**src/rtl/bird_slot_scheduler_if.sv**
```systemverilog
// rtl/bird_slot_scheduler_if.sv - frame/hit inputs and spawn/status outputs of the bird slot scheduler
interface bird_slot_scheduler_if;
    logic       startOfFrame;
    logic       enable;
    logic       bird1Hit;
    logic       bird2Hit;
    logic       bird1Exited;
    logic       bird2Exited;
    logic       bird1Spawn;
    logic       bird2Spawn;
    logic       bird1Active;
    logic       bird2Active;
    logic       spawnSide;
    logic [7:0] spawnY;
    logic [7:0] hitCount;

    modport slave (
        input  startOfFrame, enable, bird1Hit, bird2Hit, bird1Exited, bird2Exited,
        output bird1Spawn, bird2Spawn, bird1Active, bird2Active, spawnSide, spawnY, hitCount
    );

    modport master (
        output startOfFrame, enable, bird1Hit, bird2Hit, bird1Exited, bird2Exited,
        input  bird1Spawn, bird2Spawn, bird1Active, bird2Active, spawnSide, spawnY, hitCount
    );
endinterface

```
**src/rtl/bird_slot_scheduler.sv**
```systemverilog
// rtl/bird_slot_scheduler.sv - two-slot bird spawn scheduler with cooldown, LFSR spawn position and hit counter
module bird_slot_scheduler #(
    parameter int         SPAWN_PERIOD  = 120,
    parameter int         RESPAWN_DELAY = 60,
    parameter logic [7:0] LFSR_SEED     = 8'hA5
) (
    input  logic                  clk,
    input  logic                  resetN,
    bird_slot_scheduler_if.slave  bus
);

    typedef enum logic [1:0] {
        ST_FREE     = 2'd0,
        ST_ACTIVE   = 2'd1,
        ST_COOLDOWN = 2'd2
    } slot_state_t;

    localparam logic [7:0] LP_LAST  = 8'(SPAWN_PERIOD - 1);
    localparam logic [7:0] LP_DELAY = 8'(RESPAWN_DELAY);

    slot_state_t r_state [2];
    logic [7:0]  r_cool  [2];
    logic [7:0]  r_timer;
    logic [7:0]  r_lfsr;
    logic [7:0]  r_spawn_y;
    logic [7:0]  r_hit_count;
    logic        r_pending;
    logic        r_spawn_side;
    logic [1:0]  r_spawn;
    logic [1:0]  r_active;

    logic        w_tick;
    logic        w_spawn;
    logic        w_timer_done;
    logic        w_lfsr_fb;
    logic [1:0]  w_hit;
    logic [1:0]  w_leave;
    logic [1:0]  w_free;
    logic [1:0]  w_sel;
    logic [1:0]  w_hit_inc;
    logic [8:0]  w_hit_sum;

    assign w_tick       = bus.startOfFrame & bus.enable;
    assign w_timer_done = w_tick && (r_timer == LP_LAST);
    assign w_lfsr_fb    = r_lfsr[7] ^ r_lfsr[5] ^ r_lfsr[4] ^ r_lfsr[3];

    assign w_hit   = {bus.bird2Hit, bus.bird1Hit};
    assign w_leave = {bus.bird2Hit | bus.bird2Exited, bus.bird1Hit | bus.bird1Exited};
    assign w_free  = {r_state[1] == ST_FREE, r_state[0] == ST_FREE};

    // Bird1 has priority; a single pending request can start at most one slot.
    assign w_spawn = r_pending & bus.enable & (|w_free);
    assign w_sel   = {w_spawn & ~w_free[0] & w_free[1], w_spawn & w_free[0]};

    // A hit and an exit together on one slot count once, so only the hit inputs feed the counter.
    assign w_hit_inc = {1'b0, (r_state[0] == ST_ACTIVE) & w_hit[0]}
                     + {1'b0, (r_state[1] == ST_ACTIVE) & w_hit[1]};
    assign w_hit_sum = {1'b0, r_hit_count} + {7'd0, w_hit_inc};

    always_ff @(posedge clk) begin
        if (resetN) begin
            r_timer      <= '0;
            r_lfsr       <= LFSR_SEED;
            r_spawn_y    <= '0;
            r_hit_count  <= '0;
            r_pending    <= 1'b0;
            r_spawn_side <= 1'b0;
            r_spawn      <= '0;
            r_active     <= '0;
            for (int i = 0; i < 2; i++) begin
                r_state[i] <= ST_FREE;
                r_cool[i]  <= '0;
            end
        end else begin
            r_lfsr      <= {r_lfsr[6:0], w_lfsr_fb};
            r_pending   <= (r_pending & ~w_spawn) | w_timer_done;
            r_spawn     <= w_sel;
            r_hit_count <= w_hit_sum[8] ? 8'hFF : w_hit_sum[7:0];

            if (w_tick) begin
                r_timer <= w_timer_done ? 8'd0 : r_timer + 8'd1;
            end

            if (w_spawn) begin
                r_spawn_side <= r_lfsr[7];
                r_spawn_y    <= {1'b0, r_lfsr[6:0]} + 8'd32;
            end

            for (int i = 0; i < 2; i++) begin
                case (r_state[i])
                    ST_FREE: begin
                        if (w_sel[i]) begin
                            r_state[i]  <= ST_ACTIVE;
                            r_active[i] <= 1'b1;
                        end
                    end
                    ST_ACTIVE: begin
                        if (w_leave[i]) begin
                            r_state[i]  <= ST_COOLDOWN;
                            r_cool[i]   <= LP_DELAY;
                            r_active[i] <= 1'b0;
                        end
                    end
                    ST_COOLDOWN: begin
                        // Release happens on the clock after the counter hits zero, tick or not.
                        if (r_cool[i] == 8'd0) begin
                            r_state[i] <= ST_FREE;
                        end else if (w_tick) begin
                            r_cool[i] <= r_cool[i] - 8'd1;
                        end
                    end
                    default: begin
                        r_state[i]  <= ST_FREE;
                        r_active[i] <= 1'b0;
                    end
                endcase
            end
        end
    end

    assign bus.bird1Spawn  = r_spawn[0];
    assign bus.bird2Spawn  = r_spawn[1];
    assign bus.bird1Active = r_active[0];
    assign bus.bird2Active = r_active[1];
    assign bus.spawnSide   = r_spawn_side;
    assign bus.spawnY      = r_spawn_y;
    assign bus.hitCount    = r_hit_count;

endmodule

```
**src/flat_wrapper.sv**
```systemverilog
// flat-port wrapper written by rule: the top's interface ports become plain ports
module bird_slot_scheduler_flat 
#(
    parameter int         SPAWN_PERIOD  = 120,
    parameter int         RESPAWN_DELAY = 60,
    parameter logic [7:0] LFSR_SEED     = 8'hA5
)
  (clk, resetN, bus_startOfFrame, bus_enable, bus_bird1Hit, bus_bird2Hit, bus_bird1Exited, bus_bird2Exited, bus_bird1Spawn, bus_bird2Spawn, bus_bird1Active, bus_bird2Active, bus_spawnSide, bus_spawnY, bus_hitCount);
  bird_slot_scheduler_if bus_i ();
  input  logic clk;
  input  logic resetN;
  input wire logic [$bits(bus_i.startOfFrame)-1:0] bus_startOfFrame;
  input wire logic [$bits(bus_i.enable)-1:0] bus_enable;
  input wire logic [$bits(bus_i.bird1Hit)-1:0] bus_bird1Hit;
  input wire logic [$bits(bus_i.bird2Hit)-1:0] bus_bird2Hit;
  input wire logic [$bits(bus_i.bird1Exited)-1:0] bus_bird1Exited;
  input wire logic [$bits(bus_i.bird2Exited)-1:0] bus_bird2Exited;
  output wire logic [$bits(bus_i.bird1Spawn)-1:0] bus_bird1Spawn;
  output wire logic [$bits(bus_i.bird2Spawn)-1:0] bus_bird2Spawn;
  output wire logic [$bits(bus_i.bird1Active)-1:0] bus_bird1Active;
  output wire logic [$bits(bus_i.bird2Active)-1:0] bus_bird2Active;
  output wire logic [$bits(bus_i.spawnSide)-1:0] bus_spawnSide;
  output wire logic [$bits(bus_i.spawnY)-1:0] bus_spawnY;
  output wire logic [$bits(bus_i.hitCount)-1:0] bus_hitCount;
  assign bus_i.startOfFrame = bus_startOfFrame;
  assign bus_i.enable = bus_enable;
  assign bus_i.bird1Hit = bus_bird1Hit;
  assign bus_i.bird2Hit = bus_bird2Hit;
  assign bus_i.bird1Exited = bus_bird1Exited;
  assign bus_i.bird2Exited = bus_bird2Exited;
  assign bus_bird1Spawn = bus_i.bird1Spawn;
  assign bus_bird2Spawn = bus_i.bird2Spawn;
  assign bus_bird1Active = bus_i.bird1Active;
  assign bus_bird2Active = bus_i.bird2Active;
  assign bus_spawnSide = bus_i.spawnSide;
  assign bus_spawnY = bus_i.spawnY;
  assign bus_hitCount = bus_i.hitCount;
  bird_slot_scheduler #(.SPAWN_PERIOD(SPAWN_PERIOD), .RESPAWN_DELAY(RESPAWN_DELAY), .LFSR_SEED(LFSR_SEED)) u_core (.clk(clk), .resetN(resetN), .bus(bus_i));
endmodule
```
**config.mk**
```make
export PLATFORM = ihp-sg13g2
export DESIGN_NAME = bird_slot_scheduler_flat
export DESIGN_NICKNAME = d
export VERILOG_FILES = /design/src/rtl/bird_slot_scheduler_if.sv /design/src/rtl/bird_slot_scheduler.sv /design/src/flat_wrapper.sv
export SDC_FILE = /design/constraint.sdc
export NUM_CORES = 1
export LEC_CHECK = 0
export ABC_AREA = 1
export BUFFER_PORTS_ARGS = -buffer_cell sg13g2_buf_1
export CORE_MARGIN = 24
export CORE_UTILIZATION = 58
export CTS_CLUSTER_SIZE = 6
export DETAILED_ROUTE_END_ITERATION = 6
export PLACE_DENSITY = 0.81
export SYNTH_ARGS = -nofsm -noshare
export SYNTH_HDL_FRONTEND = slang
export SYNTH_SLANG_ARGS = --single-unit
```
**constraint.sdc**
```tcl
create_clock -name clk -period 1.66 [get_ports clk]
set_clock_uncertainty 0.1 [all_clocks]
set_input_delay 0.332 -clock clk [delete_from_list [all_inputs] [get_ports clk]]
set_output_delay 0.332 -clock clk [all_outputs]
set_load 0.1 [all_outputs]
```
==> results of run 1 <==
## power groups by stage
stage	sequential, W	clock, W	combinational (W)
6_report	0.00192	0.00113	0.0000777
5_1_grt	0.00192	0.00123	0.0000912
4_1_cts	0.00192	0.00115	0.0000755
3_5_place_dp	0.00194	0	0.0000751
3_3_place_gp	0.00194	0	0.0000730
2_1_floorplan	0.00193	0	0.0000578
## flip-flops by register name, summed over array words and instances, names as in the netlist
register and cells:
u_core.bus.hitCount 8, u_core.bus.spawnSide 1, u_core.bus.spawnY 8, u_core.r_active 2, u_core.r_cool 16, u_core.r_lfsr 8, u_core.r_pending 1, u_core.r_spawn 2
u_core.r_state 4, u_core.r_timer 8
## cells in the mapped netlist
cell      count
dfrbpq_1     58
nor3_1       10
tiehi         1
nor2_1       29
o21ai_1      33
nand2b_1      5
xnor2_1       6
a21oi_1      30
nand3b_1      1
a21oi_2       1
a21o_1        2
nand2_2       5
nor2b_1       6
nor2b_2       1
nor3_2        3
and2_1        1
a22oi_1       4
nor4_1        2
nand3_1      10
inv_8         1
nand2_1      36
xor2_1        4
buf_1         7
inv_2         3
inv_1        45
nor2_2        5
## worst paths after layout
| path | startpoint | end | slack, ps |
|---|---|---|---|
| worst max-delay path | u_core.r_cool[0][0] | u_core.r_cool[0][5] | 180 |
| worst min-delay path | resetN | u_core.r_active[1] | 130 |
| worst max register to register | u_core.r_cool[0][0] | u_core.r_cool[0][5] | 180 |
| worst min register to register | u_core.r_lfsr[2] | u_core.r_lfsr[3] | 180 |
## area by class of cell
cell class              count  area [sq um]
inverters                  49           285
repair buffers             41           305
clock inverters             6          32.7
multi-input cells         194          1770
flip-flops and latches     58          2840
fillers                   357          1970
clock buffers              17           392
tie cells                  58           421
## cells by family after synthesis
| logic type | count (synthesis) | share of synthesized area [%] |
|---|---|---|
| compound gates | 70 | 13.2 |
| xor+xnor | 10 | 2.93 |
| buf+inv | 56 | 6.78 |
| flops | 58 | 57.4 |
| other cells | 1 | 0.147 |
| simple gates | 114 | 19.5 |
## repair_timing
action / CTS / global route
setup buffers: 0 / 1
endpoints found under the hold margin: 0 / 0
setup endpoints to repair: 0 / 1
## stage by stage
| step | instance area [sq um] | setup slack, ps |
|---|---|---|
| 5_1_grt | 6040 | 17.9 |
| 4_1_cts | 6030 | 152 |
| 6_report | 6040 | 181 |
| 3_3_place_gp | 5600 | 129 |
| 2_1_floorplan | 5370 | 94.3 |
| 3_5_place_dp | 5600 | 12.5 |
## metal layers
layer	vias up	share of wire (%)
Metal5	-	0
Metal1	1202	-
Metal2	941	57
Metal3	26	41
Metal4	0	2.1
==> run_results.csv, run 1 <==
group,metric,value,unit
cells_and_area,layout_nets,427,
global_route,grt_overflow,0,
worst_setup_path,slowest_delay,210,ps
cts,tritoncts,"built",
cts,clock_tree.root_cell,"buf_4",
cells_and_area,final_layout_size_suffix_gt1_share,8.75,%
power_and_ir_drop,maximum_resistive_drop_on_vdd,0.0142,V
detailed_routing,wl_metal2,4380,um
placement,gp_congestion,0.489,
yosys,synth.yosys.warnings,1,
timing,timing.fmax,0.676,GHz
detailed_routing,drc,0,
yosys,post_synth_instance_area,4950,sq um
cells_and_area,final-instance-count-excl-fill,423,
timing,timing.final.max_slew_violations,0,
yosys,yosys_top_cell_by_area,"dfrbpq_1",
yosys,synth_area_leaders,"dfrbpq_1 (57%), o21ai_1 (6.0%), a21oi_1 (5.5%)",
cells_and_area,final_core_utilization,75.4,%
yosys,synthDominantCellAreaShare,57.4,%
placement,dp_hpwl,6020,um
cells_and_area,syn2layout_area_growth,22.1,%
floorplanning,tap_cells,0,
timing,drv_fanout,1,
yosys,synth.ff_latch_count,58,
detailed_routing,routed_length_per_instance,18.3,um
power_and_ir_drop,p_leak,155,nW
detailed_routing,avgViaCountPerCell,5.13,
detailed_routing,ant_nets,0,
floorplanning,start_util,61.8,%
timing,whs,131,ps
power_and_ir_drop,power_density,518,nW/um^2
cts,cts_inserted_buffers,17,
worst_setup_path,worst_path_max_delay_cell,"dfrbpq_1",
run_status,violations,"max-fanout violations",
floorplanning,rows,23,
power_and_ir_drop,totalPowerFinal,0.00313,W
worst_setup_path,cp.buffers_inverters,1,
cts,insertion_delay,330,ps
yosys,postSynthAreaPerCell,16.0,sq um
cts,cts.sinks,58,
min_path,min_path_cells,2,
power_and_ir_drop,power.share.switching,14.7,%
placement,io_buf_count,28,
global_route,first_global_vias,2309,
yosys,synth_cell_type_count,26,
yosys,syn_inst,309,
global_route,antenna_violations_before_repair,0,
worst_setup_path,cp.depth,11,
floorplanning,ios,29,
min_path,min-delay-path-class,"input port to flop",
global_route,groute.usage.overall,6.07,%
cts,cts.reportedPaths.clkPinSlew,30,ps
cells_and_area,most-common-layout-cells,"dfrbpq_1 (58), tiehi (58), inv_1 (51)",
timing,timing.final.crit_share,89.1,%
floorplanning,chipWidth,140,um
global_route,grt_pass1_wl,13200,um
cts,ctsResizeCount,0,
timing,hold_viol_final,0,
detailed_routing,dr_total_vias,2169,
cts,htreeDepth,4,
timing,worst_slew_margin_rel,82.8,%
power_and_ir_drop,power.share.sequential,61.3,%
timing,final.setup.tns,0,ps
detailed_routing,wl_metal3,3190,um
worst_setup_path,endpoint_kind,"flop",
worst_setup_path,critical_path.max_fanout,6,
power_and_ir_drop,clockPowerShare,36.2,%
cts,max-clock-path-buffers,2,
detailed_routing,metal4RoutedLength,166,um
global_route,grt.metal2_usage,15.5,%
run_status,run_status,"finished with violations",
detailed_routing,drt_pass1_iterations,4,
power_and_ir_drop,net_switching_power,0.000462,W
power_and_ir_drop,comb_power_share,2.5,%
floorplanning,dieArea,19700,sq um
worst_setup_path,arrival,1570,ps
worst_setup_path,ff2ff_path_depth,11,
timing,unrepaired_setup_endpoints_after_global_routing,"no",
global_route,grt_use_metal3,9.36,%
cts,ctsHoldBuffers,0,
detailed_routing,wl,7730,um
timing,timing.final.crit_period,1480,ps
worst_setup_path,critical_path.cell_chain,"nor2_2, nand3_1, nor2_2, nand2_2, nor2_2, nand2_2, nand2_2, nand2_2, nor2_2, inv_2, o21ai_1",
global_route,grt_max_degree,17,
global_route,globalRoute.busiestLayer,"Metal2",
placement,place.detailed.instances,399,
timing,timing.final.setup_violations,0,
floorplanning,core_region_area,8010,sq um
detailed_routing,number_of_drc_violations_after_detailed_routing_iteration_0,146,
worst_setup_path,timing.setup.critical_path_class,"flop to flop",
worst_setup_path,startpoint_type,"flop",
worst_setup_path,required_time_at_the_endpoint_of_the_critical_path,1760,ps
flow_run,max_cap_violations,0,
global_route,global_route_metal4_utilization,0.164,%
power_and_ir_drop,internal-power,0.00267,W
timing,max_slew.worst_pin.slew,432,ps
yosys,ys_seq_area_share,57.4,%
floorplanning,chipHeight,140,um
worst_setup_path,critPathTopFamily,"simple AND/OR/NAND/NOR gates",
cells_and_area,antennaDiodeCount,0,
Note: power is estimated with default switching activity, not from simulation.
==> run 2: changes to the inputs <==
Settings changed: GPL_ROUTABILITY_DRIVEN set to 0, PLACE_DENSITY 0.81 to unset, PLACE_DENSITY_LB_ADDON set to 0.3, SETUP_SLACK_MARGIN set to 0.02.
==> run 2 against run 1 <==
Effect of this change:
- the run still ends with max-fanout violations unresolved
- maximum frequency down 0.42%
- cell count down 0.24%
- sequential share of layout area about the same
==> run_results.csv, run 2 (same netlist as run 1, synthesis figures left out) <==
group,metric,value,unit
floorplanning,tap_cells,0,
worst_setup_path,worst_path_max_delay_cell,"dfrbpq_1",
worst_setup_path,slowest_delay,240,ps
power_and_ir_drop,power.share.sequential,61.2,%
power_and_ir_drop,internal-power,0.00267,W
timing,timing.final.crit_period,1490,ps
floorplanning,dieArea,19700,sq um
placement,dp_hpwl,5780,um
worst_setup_path,critical_path.max_fanout,6,
worst_setup_path,cpMostUsedCell,"nand3_1",
cells_and_area,max_flop_register,"u_core.r_cool",
cells_and_area,antennaDiodeCount,0,
cts,max-clock-path-buffers,2,
cells_and_area,final_layout_size_suffix_gt1_share,9.48,%
cts,cts.sinks,58,
worst_setup_path,arrival,1590,ps
floorplanning,core_region_area,8010,sq um
power_and_ir_drop,p_leak,158,nW
power_and_ir_drop,clockPowerShare,36.3,%
timing,timing.final.setup_violations,0,
power_and_ir_drop,power_density,519,nW/um^2
timing,timing.final.crit_share,89.5,%
cts,clock_tree.root_cell,"buf_4",
floorplanning,rows,23,
global_route,grt_pass1_wl,12500,um
cells_and_area,largest_reg_flops,16,
cells_and_area,final_core_utilization,75.4,%
timing,hold_viol_final,0,
power_and_ir_drop,net_switching_power,0.000467,W
global_route,grt_max_degree,17,
detailed_routing,drt_pass1_iterations,4,
floorplanning,chipWidth,140,um
global_route,antenna_violations_before_repair,0,
detailed_routing,wl,7510,um
cells_and_area,layout_nets,426,
timing,timing.final.max_slew_violations,0,
min_path,min_path_cells,2,
worst_setup_path,critical_path.cell_chain,"inv_8, nand3_1, nand2_1, a21oi_2, nor3_2, nand3_1, nor2b_2, nand3_1, a21oi_1",
cts,insertion_delay,340,ps
detailed_routing,dr_total_vias,2143,
timing,whs,175,ps
worst_setup_path,timing.setup.critical_path_class,"flop to flop",
timing,final.setup.tns,0,ps
detailed_routing,avgViaCountPerCell,5.08,
run_status,violations,"max-fanout violations",
power_and_ir_drop,maximum_resistive_drop_on_vdd,0.00394,V
detailed_routing,drc,0,
global_route,grt_overflow,0,
timing,timing.fmax,0.673,GHz
cells_and_area,syn2layout_area_growth,22.0,%
timing,unrepaired_setup_endpoints_after_global_routing,"no",
timing,drv_fanout,1,
cells_and_area,filler_cell_count,349,
min_path,min-delay-path-class,"flop to flop",
flow_run,max_cap_violations,0,
detailed_routing,routed_length_per_instance,17.8,um
cts,htreeDepth,4,
global_route,groute.usage.overall,5.76,%
run_status,run_status,"finished with violations",
power_and_ir_drop,power.share.switching,14.9,%
worst_setup_path,startpoint_type,"flop",
cells_and_area,most-common-layout-cells,"dfrbpq_1 (58), tiehi (58), inv_1 (51)",
floorplanning,start_util,61.8,%
worst_setup_path,required_time_at_the_endpoint_of_the_critical_path,1760,ps
cts,tritoncts,"built",
detailed_routing,ant_nets,0,
placement,io_buf_count,28,
cts,cts_inserted_buffers,17,
floorplanning,ios,29,
timing,max_slew.worst_pin.slew,440,ps
timing,worst_slew_margin_rel,82.4,%
worst_setup_path,ff2ff_path_depth,9,
floorplanning,chipHeight,140,um
cts,cts.reportedPaths.clkPinSlew,30,ps
worst_setup_path,endpoint_kind,"flop",
global_route,first_global_vias,2206,
detailed_routing,number_of_drc_violations_after_detailed_routing_iteration_0,118,
power_and_ir_drop,comb_power_share,2.5,%
==> run 2: cell count changes in the layout (fill, tap and decap cells not counted) <==
cell     previous run  this run
nor2_1             29        28
nand2_2             5         6
buf_1              40        38
nand2_1            36        35
nor2_2              5         6
buf_2               0         2
buf_4               2         1
==> run 2: repair_timing <==
item | in CTS | in global routing
setup endpoints to repair | 0 | 5
resized for setup | 0 | 2
setup buffers | 0 | 0
hold buffers | 0 | 0
==> run 2: worst paths after layout <==
path	endpoint	slack (ps)	start
worst min-delay path	u_core.r_lfsr[3]	170	u_core.r_lfsr[2]
worst max register to register	u_core.bus.hitCount[3]	170	u_core.r_state[0][1]
worst max-delay path	u_core.bus.hitCount[3]	170	u_core.r_state[0][1]
worst min register to register	u_core.r_lfsr[3]	170	u_core.r_lfsr[2]
==> run 2: layout make-up <==
class	count	area (sq um)	share of cell area, %
clock buffer	17	392	6.49
clock inverter	6	32.7	0.541
inverter	49	285	4.72
multi-input combinational	194	1770	29.4
sequential	58	2840	47.0
tie	58	421	6.97
timing repair buffer	40	294	4.87
==> run 2: layer usage <==
metal / GRT usage [%] / routed length (um)
Metal2: 15.1 / 4160
Metal5: 0 / 0
Metal4: 0.235 / 232
Metal3: 8.51 / 3110
==> run 2: stage by stage <==
step / total power (W) / area [sq um] / setup WS (ps) / cells
after floorplan: 0.00199 / 5370 / 94.3 / 366
after global placement: 0.00201 / 5610 / 102 / 399
after detailed placement: 0.00201 / 5610 / 38.7 / 399
after CTS: 0.00315 / 6030 / 160 / 422
after global routing: 0.00324 / 6040 / 32.8 / 422
final: 0.00314 / 6040 / 175 / 422
==> run 2: worst max-delay path: cells and delay by family (launching register included) <==
kind / cells / cell delay (ps)
DFF: 1 / 240
buffers and inverters: 1 / 40
AOI/OAI and AO/OA: 2 / 200
and+or+nand+nor: 6 / 770
==> run 2: power groups by stage <==
stage	registers (W)	logic, W	clock network [W]
3_5_place_dp	0.00194	0.0000755	0
3_3_place_gp	0.00194	0.0000729	0
4_1_cts	0.00192	0.0000764	0.00115
6_report	0.00192	0.0000791	0.00114
2_1_floorplan	0.00193	0.0000578	0
5_1_grt	0.00192	0.0000913	0.00123
==> run 3: changes to the inputs <==
Clock period 1.66 ns to 1.38 ns, I/O delays scaled along.
==> run 3 against run 2 <==
Effect of this change:
- the flow still finishes with violations (max-fanout violations)
- combinational power increased by 35%
- die area unchanged
- register-to-register slack got worse by 170 ps
- via count increased by 15%
- final area increased by 8.3%
- sequential power increased by 20%
- flip-flop and latch count unchanged
- clock power increased by 29%
- maximum frequency increased by 7.9%
- count of clock-buffer cells in the layout increased by 9
- sequential share of layout area decreased by 3.4 points
- critical path type unchanged
- critical endpoint is now u_core.r_cool[0][0]
- largest cell class unchanged
- largest power group unchanged
==> run_results.csv, run 3 (same netlist as run 1, synthesis figures left out) <==
group,metric,value,unit
timing,timing.final.setup_violations,0,
cells_and_area,final_core_utilization,81.6,%
global_route,grt_pass1_wl,13500,um
worst_setup_path,slowest_delay,190,ps
timing,worst_slew_margin_rel,82.4,%
power_and_ir_drop,comb_power_share,2.7,%
worst_setup_path,endpoint_kind,"flop",
worst_setup_path,critical_path.max_fanout,4,
min_path,min-delay-path-class,"input port to flop",
cells_and_area,max_flop_register,"u_core.r_cool",
global_route,groute.usage.overall,6.21,%
power_and_ir_drop,power.share.sequential,59.5,%
floorplanning,tap_cells,0,
power_and_ir_drop,clockPowerShare,37.8,%
placement,dp_hpwl,6250,um
detailed_routing,wl_metal3,3160,um
power_and_ir_drop,power.share.switching,15.2,%
flow_run,max_cap_violations,0,
floorplanning,start_util,61.8,%
worst_setup_path,critPathTopFamily,"simple AND/OR/NAND/NOR gates",
cells_and_area,filler_cell_count,319,
global_route,first_global_vias,2263,
cells_and_area,mostFrequentLayoutCell,"buf_1",
worst_setup_path,worst_path_max_delay_cell,"dfrbpq_2",
detailed_routing,avgViaCountPerCell,5.21,
power_and_ir_drop,power_density,594,nW/um^2
cts,insertion_delay,330,ps
cts,tritoncts,"built",
global_route,grt_max_degree,17,
detailed_routing,metal4RoutedLength,735,um
power_and_ir_drop,p_leak,131,nW
cts,ctsHoldBuffers,0,
floorplanning,dieArea,19700,sq um
timing,worst_path_setup_slack_after_routing,3.22,ps
cts,cts_inserted_buffers,17,
cts,cts.reportedPaths.clkPinSlew,30,ps
power_and_ir_drop,net_switching_power,0.000592,W
cells_and_area,final_layout_size_suffix_gt1_share,15.6,%
worst_setup_path,startpoint_type,"flop",
cts,cts.sinks,58,
power_and_ir_drop,maximum_resistive_drop_on_vdd,0.00578,V
cells_and_area,syn2layout_area_growth,32.1,%
worst_setup_path,timing.setup.critical_path_class,"flop to flop",
detailed_routing,ant_nets,0,
cells_and_area,layout_nets,469,
placement,place_ws,-98.9,ps
detailed_routing,drt_pass1_iterations,4,
timing,timing.final.crit_share,99.8,%
timing,drv_fanout,1,
floorplanning,chipHeight,140,um
power_and_ir_drop,internal-power,0.00329,W
detailed_routing,routed_length_per_instance,18.5,um
floorplanning,chipWidth,140,um
detailed_routing,number_of_drc_violations_after_detailed_routing_iteration_0,177,
cells_and_area,antennaDiodeCount,0,
run_status,violations,"max-fanout violations",
placement,io_buf_count,28,
cts,clock_tree.root_cell,"buf_4",
worst_setup_path,required_time_at_the_endpoint_of_the_critical_path,1480,ps
cells_and_area,multi_input_area,1840,sq um
worst_setup_path,arrival,1480,ps
floorplanning,core_region_area,8010,sq um
detailed_routing,wl,8780,um
run_status,run_status,"finished with violations",
worst_setup_path,cp.buffers_inverters,1,
floorplanning,ios,29,
cts,htreeDepth,4,
timing,whs,48.3,ps
detailed_routing,drc,0,
global_route,antenna_violations_before_repair,0,
floorplanning,rows,23,
cts,max-clock-path-buffers,2,
timing,timing.fmax,0.726,GHz
timing,hold_viol_final,0,
detailed_routing,dr_total_vias,2471,
global_route,grt_overflow,0,
detailed_routing,wl_metal2,4890,um
cells_and_area,regArea,2860,sq um
timing,timing.final.crit_period,1380,ps
timing,timing.final.max_slew_violations,0,
timing,max_slew.worst_pin.slew,442,ps
cells_and_area,largest_reg_flops,16,
cells_and_area,most-common-layout-cells,"buf_1 (81), tiehi (58), dfrbpq_1 (50)",
worst_setup_path,critical_path.cell_chain,"nor2_2, nand3_1, nor2_2, nand2_2, nor2_2, nand2_2, nand2_2, nand2_2, nor2_2, buf_1, nand2_1, o21ai_1",
timing,unrepaired_setup_endpoints_after_global_routing,"yes",
[run 3: worst paths after layout]
path / startpoint / endpoint / slack (ps) / cells after the start
worst max-delay path: u_core.r_cool[0][0] / u_core.r_cool[0][0] / 3 / 12
worst min-delay path: resetN / u_core.r_spawn[0] / 50 / 2
worst max register to register: u_core.r_cool[0][0] / u_core.r_cool[0][0] / 3 / 12
worst min register to register: u_core.r_lfsr[0] / u_core.r_lfsr[1] / 180 / 2
[run 3: final cells by class]
| type | instances | share of cell area [%] |
|---|---|---|
| flip-flops and latches | 58 | 43.7 |
| multi-input cells | 194 | 28.2 |
| repair buffers | 83 | 9.76 |
| clock buffers | 26 | 6.99 |
| tie cells | 58 | 6.44 |
| inverters | 49 | 4.47 |
| clock inverters | 6 | 0.499 |
[run 3: timing repair]
action,CTS,global route
setup buffers,15,13
pin swaps,6,14
setup endpoints to repair,15,28
gates resized for setup,2,23
[run 3: through the flow]
| stage | area [sq um] | power [W] | instances | TNS, ps |
|---|---|---|---|---|
| 2_1_floorplan | 5370 | 0.00240 | 366 | -66.8 |
| 3_3_place_gp | 5770 | 0.00242 | 417 | -104 |
| 3_5_place_dp | 5770 | 0.00243 | 417 | -849 |
| 4_1_cts | 6370 | 0.00389 | 464 | 0 |
| 5_1_grt | 6540 | 0.00401 | 474 | -401 |
| 6_report | 6540 | 0.00388 | 474 | 0 |
[run 3: power groups by stage]
| stage | combinational (W) | sequential (W) | clock [W] |
|---|---|---|---|
| final | 0.000107 | 0.00231 | 0.00147 |
| after global routing | 0.000122 | 0.00231 | 0.00157 |
| after CTS | 0.0000954 | 0.00231 | 0.00149 |
| after detailed placement | 0.0000952 | 0.00233 | 0 |
| after global placement | 0.0000929 | 0.00233 | 0 |
| after floorplan | 0.0000695 | 0.00233 | 0 |
[run 3: routing by layer]
layer   share of wire [%]  vias up  GRT usage [%]
Metal3                 36       99           8.24
Metal5                  0        -              0
Metal4                8.4        0          0.329
Metal1                  -     1306              -
Metal2                 56     1066           17.4
